## src/rtl/mg_arb_pkg.sv

```systemverilog
// Shared types and constants for the two-master Wishbone arbiter.
// Latency: none (declarations only); backpressure: not applicable.
package mg_arb_pkg;

    typedef enum logic [1:0] {
        IDLE = 2'd0,
        OWN0 = 2'd1,
        OWN1 = 2'd2,
        TERM = 2'd3
    } arb_state_t;

    localparam int          NUM_MASTERS = 2;
    localparam logic [31:0] TERM_DATA   = 32'hFFFF_FFFF;

    // One master's request bundle, muxed as a unit onto the slave side.
    typedef struct packed {
        logic [31:0] adr;
        logic [31:0] dat;
        logic [3:0]  sel;
        logic        stb;
        logic        cyc;
        logic        we;
        logic        msk;
    } wb_req_t;

endpackage

```

## src/rtl/wb_watchdog.sv

```systemverilog
// Counts strobed, un-acked bus cycles and fires on the last one before TIMEOUT.
// Latency: fire is combinational from the count; backpressure: none, clear wins over counting.
module wb_watchdog #(
    parameter int TIMEOUT  = 1024,
    parameter int TO_WIDTH = 16
) (
    input  logic clk,
    input  logic rst,
    input  logic clear,
    input  logic enable,
    output logic fire
);

    localparam logic [TO_WIDTH-1:0] LIMIT = TO_WIDTH'(TIMEOUT);
    localparam logic [TO_WIDTH-1:0] LAST  = LIMIT - TO_WIDTH'(1);

    logic [TO_WIDTH-1:0] count;

    always_ff @(posedge clk or negedge rst) begin
        if (!rst) begin
            count <= '0;
        end else if (clear || !enable) begin
            count <= '0;
        end else if (count != LIMIT) begin
            count <= count + TO_WIDTH'(1);
        end
    end

    // TIMEOUT of 0 disables the watchdog entirely.
    assign fire = (TIMEOUT != 0) && enable && !clear && (count == LAST);

endmodule

```

## src/rtl/wishbone_arbiter.sv

```systemverilog
// Two-master round-robin Wishbone arbiter granting whole cyc periods, with ack watchdog.
// Latency: 1-cycle grant, combinational data path; backpressure: losing master waits on cyc.
module wishbone_arbiter
    import mg_arb_pkg::*;
#(
    parameter int TIMEOUT  = 1024,
    parameter int TO_WIDTH = 16
) (
    input  logic                   clk,
    input  logic                   rst,
    input  logic [31:0]            m0_adr_i,
    input  logic [31:0]            m0_dat_i,
    input  logic                   m0_stb_i,
    input  logic                   m0_cyc_i,
    input  logic                   m0_we_i,
    input  logic                   m0_msk_i,
    input  logic [3:0]             m0_sel_i,
    output logic [31:0]            m0_dat_o,
    output logic                   m0_ack_o,
    output logic                   m0_int_o,
    input  logic [31:0]            m1_adr_i,
    input  logic [31:0]            m1_dat_i,
    input  logic                   m1_stb_i,
    input  logic                   m1_cyc_i,
    input  logic                   m1_we_i,
    input  logic                   m1_msk_i,
    input  logic [3:0]             m1_sel_i,
    output logic [31:0]            m1_dat_o,
    output logic                   m1_ack_o,
    output logic                   m1_int_o,
    output logic [31:0]            s_adr_o,
    output logic [31:0]            s_dat_o,
    output logic                   s_stb_o,
    output logic                   s_cyc_o,
    output logic                   s_we_o,
    output logic                   s_msk_o,
    output logic [3:0]             s_sel_o,
    input  logic [31:0]            s_dat_i,
    input  logic                   s_ack_i,
    input  logic                   s_int_i,
    output logic [NUM_MASTERS-1:0] grant_o,
    output logic                   timeout_o
);

    arb_state_t state, state_nxt;
    logic       last_owner, last_owner_nxt;
    logic       term_owner;
    logic       term_first;
    logic       wd_fire;
    logic       own_stb;
    wb_req_t    req0, req1, bus;

    assign req0 = '{adr: m0_adr_i, dat: m0_dat_i, sel: m0_sel_i, stb: m0_stb_i,
                    cyc: m0_cyc_i, we: m0_we_i, msk: m0_msk_i};
    assign req1 = '{adr: m1_adr_i, dat: m1_dat_i, sel: m1_sel_i, stb: m1_stb_i,
                    cyc: m1_cyc_i, we: m1_we_i, msk: m1_msk_i};

    // Derived from raw inputs rather than the muxed bus to keep fire free of loops.
    assign own_stb = ((state == OWN0) && m0_stb_i) || ((state == OWN1) && m1_stb_i);

    wb_watchdog #(
        .TIMEOUT  (TIMEOUT),
        .TO_WIDTH (TO_WIDTH)
    ) u_watchdog (
        .clk    (clk),
        .rst    (rst),
        .clear  (s_ack_i || !own_stb),
        .enable ((state == OWN0) || (state == OWN1)),
        .fire   (wd_fire)
    );

    always_ff @(posedge clk or negedge rst) begin
        if (!rst) begin
            state      <= IDLE;
            last_owner <= 1'b1;
            term_owner <= 1'b0;
            term_first <= 1'b0;
        end else begin
            state      <= state_nxt;
            last_owner <= last_owner_nxt;
            term_first <= (state_nxt == TERM) && (state != TERM);
            if ((state_nxt == TERM) && (state != TERM)) begin
                term_owner <= (state == OWN1);
            end
        end
    end

    always_comb begin
        state_nxt      = state;
        last_owner_nxt = last_owner;
        bus            = '0;
        grant_o        = '0;
        m0_ack_o       = 1'b0;
        m1_ack_o       = 1'b0;
        timeout_o      = 1'b0;
        m0_dat_o       = s_dat_i;
        m1_dat_o       = s_dat_i;
        case (state)
            IDLE: begin
                if (m0_cyc_i && m1_cyc_i) begin
                    state_nxt = last_owner ? OWN0 : OWN1;
                end else if (m0_cyc_i) begin
                    state_nxt = OWN0;
                end else if (m1_cyc_i) begin
                    state_nxt = OWN1;
                end
            end
            OWN0: begin
                bus      = req0;
                grant_o  = 2'b01;
                m0_ack_o = s_ack_i;
                if (!m0_cyc_i) begin
                    state_nxt      = IDLE;
                    last_owner_nxt = 1'b0;
                end else if (wd_fire) begin
                    state_nxt = TERM;
                end
            end
            OWN1: begin
                bus      = req1;
                grant_o  = 2'b10;
                m1_ack_o = s_ack_i;
                if (!m1_cyc_i) begin
                    state_nxt      = IDLE;
                    last_owner_nxt = 1'b1;
                end else if (wd_fire) begin
                    state_nxt = TERM;
                end
            end
            TERM: begin
                // Slave is released; owner gets a single error-data ack on entry.
                bus     = term_owner ? req1 : req0;
                bus.stb = 1'b0;
                bus.cyc = 1'b0;
                grant_o = term_owner ? 2'b10 : 2'b01;
                if (term_first) begin
                    timeout_o = 1'b1;
                    if (term_owner) begin
                        m1_ack_o = 1'b1;
                        m1_dat_o = TERM_DATA;
                    end else begin
                        m0_ack_o = 1'b1;
                        m0_dat_o = TERM_DATA;
                    end
                end
                if (!(term_owner ? m1_cyc_i : m0_cyc_i)) begin
                    state_nxt      = IDLE;
                    last_owner_nxt = term_owner;
                end
            end
        endcase
    end

    assign s_adr_o  = bus.adr;
    assign s_dat_o  = bus.dat;
    assign s_sel_o  = bus.sel;
    assign s_stb_o  = bus.stb;
    assign s_cyc_o  = bus.cyc;
    assign s_we_o   = bus.we;
    assign s_msk_o  = bus.msk;
    assign m0_int_o = s_int_i;
    assign m1_int_o = s_int_i;

endmodule

```

## config.mk

```make
export PLATFORM = asap7
export DESIGN_NAME = wishbone_arbiter
export DESIGN_NICKNAME = d
export VERILOG_FILES = /design/src/rtl/mg_arb_pkg.sv /design/src/rtl/wb_watchdog.sv /design/src/rtl/wishbone_arbiter.sv
export SDC_FILE = /design/constraint.sdc
export NUM_CORES = 1
export LEC_CHECK = 0
export ABC_AREA = 1
export BUFFER_PORTS_ARGS = -buffer_cell BUFx4_ASAP7_75t_R
export CORE_AREA = 1.5 1.5 11.1 11.3
export CORNER = BC
export DETAILED_ROUTE_END_ITERATION = 8
export DIE_AREA = 0 0 12.6 12.8
export GPL_ROUTABILITY_DRIVEN = 0
export GPL_TIMING_DRIVEN = 1
export PLACE_DENSITY = 0.88
export SETUP_SLACK_MARGIN = 30.0
export SLEW_MARGIN = 30
export SYNTH_ARGS = -nofsm -noshare
export SYNTH_HDL_FRONTEND = slang
export SYNTH_SLANG_ARGS = --single-unit
```

## constraint.sdc

```tcl
# times in ps, capacitances in fF
create_clock -name clk -period 560 [get_ports clk]
set_clock_uncertainty 10 [all_clocks]
set_input_delay 28 -clock clk [delete_from_list [all_inputs] [get_ports clk]]
set_output_delay 28 -clock clk [all_outputs]
set_load 5 [all_outputs]
```

==> results of run 1 <==
-- layer usage --
metal  vias up  part of all wire  global-route usage
M1        1752                 -                   -
M2        2301              0.25               0.231
M3         529              0.42               0.262
M4         210              0.22               0.141
M5           0              0.11              0.0803
M6           0                 0                   0
M7           -                 0                   0
-- metrics by stage --
step                area [um^2]   util  cells
CTS                        70.0  0.775    696
finish                     70.0  0.775    696
detailed placement         69.4  0.769    688
global placement           69.1  0.765    686
floorplan                  36.8      -    327
global route               70.0  0.775    696
-- worst register-to-register path: cells and delay by family, from the launching register on --
kind                   cells  stage delay, ps
DFF                        1             117
AOI/OAI and AO/OA          2              76
buffers and inverters      2              65
-- cells by family after synthesis --
family	synth area share
simple gates	0.154
compound gates	0.524
other cells	0.00122
buf+inv	0.100
flops	0.221
-- cell type report --
class | instances | area, um^2
timing repair buffer | 328 | 33.5
multi-input combinational | 231 | 24.3
fill | 519 | 20.3
sequential | 21 | 7.96
tap | 70 | 2.04
inverter | 21 | 0.991
tie | 21 | 0.919
clock buffer | 4 | 0.292
-- power by group --
group | total, W | switching (W) | internal, W
Sequential | 0.0000524 | 0.00000944 | 0.0000430
Combinational | 0.000675 | 0.000358 | 0.000317
Clock | 0.0000266 | 0.0000170 | 0.00000958
-- Yosys cell counts --
cell type    number  area [um^2]
DFFASRHQNx1      21         7.96
BUFx4f            1        0.117
NOR2x1           18         1.57
AO22x1           70         9.19
OA21x2            9        0.919
AND3x1           12         1.05
NAND2x2           1        0.146
BUFx2            25         1.82
AOI211x1          2        0.350
INVx3             1       0.0729
AND2x2            9        0.787
OR2x2             1       0.0875
AND4x1            2        0.204
AOI21x1           7        0.816
AO21x1           73         6.39
INVx2             3        0.175
NOR2x2            1        0.146
AND3x2            1        0.102
NAND3x1           1        0.160
TIEHIx1           1       0.0437
INVx1            17        0.744
OAI21x1           8        0.933
BUFx6f            1        0.146
NAND2x1          12         1.05
AND5x1            1        0.117
AO32x1            2        0.233
OR4x1             1        0.102
BUFx3             6        0.525
-- worst paths after layout --
kind                                   endpoint  slack (ps)        from  cells after the start
max                                  s_sel_o[2]         192  term_owner                      5
max reg2reg                          last_owner         282  term_owner                      4
min                                  last_owner           9         rst                      4
min reg2reg                          last_owner          38  last_owner                      2
min in group clk           u_watchdog.count[14]          18     s_ack_i                      4
max in group asynchronous            term_first         481         rst                      5
-- sequential cells by signal, indices dropped and copies added, names as in the netlist --
register,count
last_owner,1
term_owner,1
term_first,1
u_watchdog.count,16
state,2
-- timing repair --
item | 4_1_cts | 5_1_grt
resized for setup | 0 | 0
setup buffers | 0 | 0
endpoints found under the hold margin | 21 | 0
hold buffers | 4 | 0
==> metrics.md, run 1 <==
| Metric | Value |
|---|---|
| Status | finished clean |
| Syn avg cell area | 0.117 um^2 |
| Die area | 161 um^2 |
| Via/cell ratio | 6.89 |
| Core Box Area | 90.3 um^2 |
| Clock Path Buffers | 2 |
| Fin Hold WS | 8.69 ps |
| Synth Warn # | 1 |
| Crit Path Category | flop to output port |
| M3 wire len | 840 um |
| Cell family with most CP delay | flip-flops |
| DR iter-0 viols | 145 |
| CP max FO | 72 |
| Total Power | 0.000754 W |
| Clock transition at path regs | 26 ps |
| WL final | 2020 um |
| Post-route DRC violation count | 0 |
| Clock latency at the later pin of the worst-skew pair | 35 ps |
| Hold Crit Class | input pin to async pin |
| CTS Buf Count | 3 |
| Area Growth Syn to Fin | 94.7% |
| Clock sinks | 21 |
| CTS tree | built |
| Final hold viol count | 0 |
| CP max stage cell | DFFASRHQNx1 |
| CP Cell Sequence | INVx1 -> AO21x1 -> BUFx3 -> AO22x1 -> BUFx4 |
| Die Span X | 12.6 um |
| Vias | 4792 |
| Port bufs | 319 |
| FP Rows | 35 |
| Max-Slew Margin vs Limit | 0.407 |
| Vias in the first global route | 4411 |
| Max incr delay on CP | 122 ps |
| PD cells | 10800 nW/um^2 |
| Most frequent cells in the layout | 319 x BUFx4, 73 x AO21x1, 70 x AO22x1, 21 x DFFASRHQNx1, 21 x TIEHIx1 |
| CP Data Arrival Time | 330 ps |
| PnR worst setup slack | 192 ps |
| Fin crit share | 0.656 |
| N_diodes | 0 |
| Routed wl M4 | 443 um |
| WL M2 | 508 um |
| Worst-Margin Slew | 190 ps |
| Post-Syn Area | 36.0 um^2 |
| Post-Place Worst Slack | 251 ps |
| Nets | 807 |
| Highest clock rate | 2720 MHz |
| First-pass GRT wire length | 2830 um |
| Setup_tns | 0 ps |
| Antenna viol nets, final | 0 |
| Static Leak | 40.0 nW |
| Max Cap Viol | 0 |
| Buf/Inv on CP | 3 |
| Critical Path RT | 522 ps |
| Root buffer cell | BUFx2 |
| Chip height | 12.8 um |
| RSZ-0062 raised after global routing | false |
| GRT Residual Overflow | 0 |
| CP Capture Type | output port |
| Sequential-to-total area share from yosys stat | 0.221 |
| Max Slew Vio Count | 0 |
| # IOs | 323 |
| Max IR drop VDD | 4.03 mV |
| Fraction of final layout cells sized beyond drive strength 1 | 0.572 |
| Critical Path Source Type | flop |
| #FFs+latches synth | 21 |
| Initial DRT Pass Iterations | 4 |
| Routed wire length per instance | 2.91 um |
| Starting Density | 0.398 |
| Synth unique cells | 28 |
| Post-route minimum period | 368 ps |
| Total track usage | 0.143 |
| H-tree lvl count | 1 |
| Largest net degree at the start of global routing | 73 |
| DPL Wire Length | 1770 um |
| Most common cell after layout, fill and taps aside | BUFx4 |
| Mapped Cells | 307 |
| Finish-stage setup viols | 0 |
Note: power is estimated with default switching activity, not from simulation.
==> run 2, diff against run 1 <==
Settings changed: ABC_AREA 1 to 0, CORE_AREA 1.5 1.5 11.1 11.3 to 1.5 1.5 12 12.2, DIE_AREA 0 0 12.6 12.8 to 0 0 13.5 13.7, PLACE_DENSITY 0.88 to 0.77.
Clock period 560 ps to 300 ps, I/O delays scaled along.
==> run 2 against run 1 <==
Net effect:
- largest cell class unchanged
- sequential share of layout area rose by 0.17 points
- critical endpoint is now u_watchdog.count[15]
- core utilization fell by 15 points
- register-to-register slack got worse by 250 ps
- global-route usage fell by 2.4 points
==> metrics.md, run 2 <==
| Metric | Value |
|---|---|
| Via/cell ratio | 6.89 (about the same) |
| GRT Residual Overflow | 0 (unchanged) |
| Max Cap Viol | 0 (unchanged) |
| Vias | 4686 (was 4792) |
| Vias in the first global route | 4364 (was 4411) |
| Die Span X | 13.5 um (was 12.6 um) |
| Port bufs | 319 (unchanged) |
| Post-synth ARST share | 1.00 (unchanged) |
| Post-route DRC violation count | 0 (unchanged) |
| First-pass GRT wire length | 2730 um (was 2830 um) |
| CP max FO | 5 (was 72) |
| Post-synthesis adder-cell area fraction | 0 (unchanged) |
| Internal power | 0.000509 W (was 0.000370 W) |
| Max reg flops | 16 (unchanged) |
| Antenna viol nets, final | 0 (unchanged) |
| DPL Wire Length | 1670 um (was 1770 um) |
| CTS Buf Count | 3 (unchanged) |
| Most frequent cells in the layout | 319 x BUFx4, 71 x AO22x1, 67 x AO21x1, 21 x DFFASRHQNx1, 21 x TIEHIx1 (was 319 x BUFx4, 73 x AO21x1, 70 x AO22x1, 21 x DFFASRHQNx1, 21 x TIEHIx1) |
| Crit Path Category | flop to flop (was flop to output port) |
| #FFs+latches synth | 21 (unchanged) |
| Critical Path Source Type | flop (unchanged) |
| Final hold viol count | 0 (unchanged) |
| Reg-to-Reg Start | u_watchdog.count[1] (was term_owner) |
| Initial DRT Pass Iterations | 4 (unchanged) |
| Total track usage | 0.119 (was 0.143) |
| Sequential share of power | 0.087 (was 0.069) |
| Worst Setup SP | u_watchdog.count[1] (was term_owner) |
| FP Rows | 39 (was 35) |
| Fillers | 599 (was 519) |
| Nets | 783 (was 807) |
| Post-synth top cells | 71 x AO22x1, 67 x AO21x1, 34 x BUFx2, 21 x DFFASRHQNx1, 15 x AND3x1 (was 73 x AO21x1, 70 x AO22x1, 25 x BUFx2, 21 x DFFASRHQNx1, 18 x NOR2x1) |
| Clock sinks | 21 (unchanged) |
| Post-route minimum period | 267 ps |
| Worst-Margin Slew | 75.7 ps (was 190 ps) |
| Top cell type's share of synthesized area | 0.272 (was 0.255) |
| Cells after DPL | 669 (was 688) |
| Fin cells | 680 (was 696) |
| Simple-Gate Fraction of Synth Area | 0.141 (was 0.154) |
| Static Leak | 40.2 nW (was 40.0 nW) |
| P_sw | 0.000466 W (was 0.000384 W) |
| Fraction of final layout cells sized beyond drive strength 1 | 0.608 (was 0.572) |
| Synth unique cells | 27 (was 28) |
| Clock latency at the later pin of the worst-skew pair | 35 ps (about the same) |
| Compound-gate portion of the synthesized area | 0.511 (was 0.524) |
| Clock Path Buffers | 2 (unchanged) |
| Combinational power share | 0.843 (was 0.895) |
| Largest net degree at the start of global routing | 68 (was 73) |
| Core Box Area | 110 um^2 (was 90.3 um^2) |
| Die area | 185 um^2 (was 161 um^2) |
| Max Slew Vio Count | 0 (unchanged) |
| N_diodes | 0 (unchanged) |
| H-tree lvl count | 1 (unchanged) |
| PD cells | 14100 nW/um^2 (was 10800 nW/um^2) |
| CP Capture Type | flop (was output port) |
| Fin crit share | 0.891 |
| Critical Path RT | 313 ps (was 522 ps) |
| Clock transition at path regs | 26 ps (about the same) |
| Area of the multi-input gates | 23.3 um^2 (was 24.3 um^2) |
| Largest regs | u_watchdog.count: 16 flops, state: 2 flops (unchanged) |
| Synth area leaders | AO22x1 27%, DFFASRHQNx1 23%, AO21x1 17% (was AO22x1 26%, DFFASRHQNx1 22%, AO21x1 18%) |
| Status | finished clean (unchanged) |
| Starting Density | 0.310 (was 0.398) |
| Max IR drop VDD | 7.22 mV (was 4.03 mV) |
| Root buffer cell | BUFx2 (unchanged) |
| Hold Crit Class | input pin to async pin (unchanged) |
| RSZ-0062 raised after global routing | false (unchanged) |
| FF+latch area | 7.96 um^2 (unchanged) |
| Most common cell after layout, fill and taps aside | BUFx4 (unchanged) |
| Routed wire length per instance | 2.87 um (was 2.91 um) |
| Sequential-to-total area share from yosys stat | 0.233 (was 0.221) |
| # IOs | 323 (unchanged) |
| Mapped Cells | 282 (was 307) |
| Xor-xnor portion of the synthesized cell area | 0.0235 (was 0) |
| Post-Syn Area | 34.2 um^2 (was 36.0 um^2) |
| WL final | 1950 um (was 2020 um) |
| Largest family of logic cells by synthesized area | compound AO/OA/AOI/OAI gates (unchanged) |
| Chip height | 13.7 um (was 12.8 um) |
| DR iter-0 viols | 111 (was 145) |
| Highest clock rate | 3740 MHz |
| Switching Fraction | 0.478 (was 0.510) |
| Count leader, synth | AO22x1 (was AO21x1) |
| Syn avg cell area | 0.121 um^2 (was 0.117 um^2) |
| Area Growth Syn to Fin | 102% (was 94.7%) |
| Max-Slew Margin vs Limit | 0.763 (was 0.407) |
| Finish-stage setup viols | 0 (unchanged) |
| CP Data Arrival Time | 280 ps (was 330 ps) |
| Fin Hold WS | 2.07 ps (was 8.69 ps) |
| Largest Register | u_watchdog.count (unchanged) |
| Setup_tns | 0 ps (unchanged) |
| CTS tree | built (unchanged) |
| Clock Power Share | 0.070 (was 0.035) |
| Post-synth top area cell | AO22x1 (unchanged) |
| Ys flop type | DFFASRHQNx1 (unchanged) |
| Synth Warn # | 1 (unchanged) |
## run 2: cell count changes in the layout (fill, tap and decap cells not counted), moves of 4 or more
cell | before | now
NOR2x1 | 18 | 0
AO21x1 | 73 | 67
INVx1 | 17 | 11
NAND2x1 | 12 | 6
AOI21x1 | 7 | 2
OR3x1 | 0 | 4
XOR2x2 | 0 | 4
## run 2: layout make-up
class / instances / area share
Tap cell: 78 / 0.0330
Sequential cell: 21 / 0.115
Clock buffer: 4 / 0.00655
Inverter: 12 / 0.00782
Timing Repair Buffer: 329 / 0.486
Multi-Input combinational cell: 215 / 0.338
Tie cell: 21 / 0.0133
## run 2: metal layers
layer / global-route usage / vias up / wire length [um]
M7: 0 / - / 0
M6: 0 / 0 / 0
M5: 0.0818 / 4 / 239
M4: 0.109 / 226 / 407
M3: 0.207 / 473 / 773
M2: 0.201 / 2278 / 527
M1: - / 1705 / -
## run 2: cells by family after synthesis
group           after synthesis
compound gates              158
simple gates                 50
buf+inv                      47
flops                        21
xor+xnor                      5
other cells                   1
## run 2: repair_timing
action                                 4_1_cts  5_1_grt
hold buffers                                 2        0
pin swaps                                    0        1
cloned                                       2        0
setup buffers                                1        2
endpoints found under the hold margin       21        0
gates resized for setup                      1        0
setup endpoints to repair                   71       70
## run 2: power by group through the flow
stage / Clock, W / Combinational (W) / Sequential, W
after floorplan: 0 / 0.000469 / 0.0000875
after global routing: 0.0000715 / 0.000852 / 0.0000857
after detailed placement: 0 / 0.000810 / 0.0000935
final: 0.0000679 / 0.000822 / 0.0000850
after global placement: 0 / 0.000808 / 0.0000933
after CTS: 0.0000686 / 0.000824 / 0.0000878
## run 2: per-stage QoR
stage / setup slack [ps] / total power (W) / area (um^2) / util
after floorplan: 44.1 / 0.000556 / 35.1 / -
after global placement: 39.6 / 0.000901 / 67.9 / 0.615
after detailed placement: 36.2 / 0.000903 / 67.9 / 0.615
after CTS: 32.0 / 0.000981 / 68.8 / 0.624
after global routing: 30.3 / 0.00101 / 69.0 / 0.625
final: 32.8 / 0.000975 / 69.0 / 0.625
## run 2: path summary, 6_finish.rpt
path,slack [ps],cells after the start,endpoint
setup / recovery,33,6,u_watchdog.count[15]
setup reg to reg,33,6,u_watchdog.count[15]
hold reg to reg,40,1,term_owner
max in group asynchronous,239,3,last_owner
min in group clk,5,4,term_owner
hold / removal,2,3,u_watchdog.count[7]
## run 2: critical path, cell delays in order, from the launching register on
cell and delay [ps]:
DFFASRHQNx1 58, OR4x2 41, OR4x2 39, OR4x2 39, OR3x1 27, XOR2x2 27
AND2x4 13
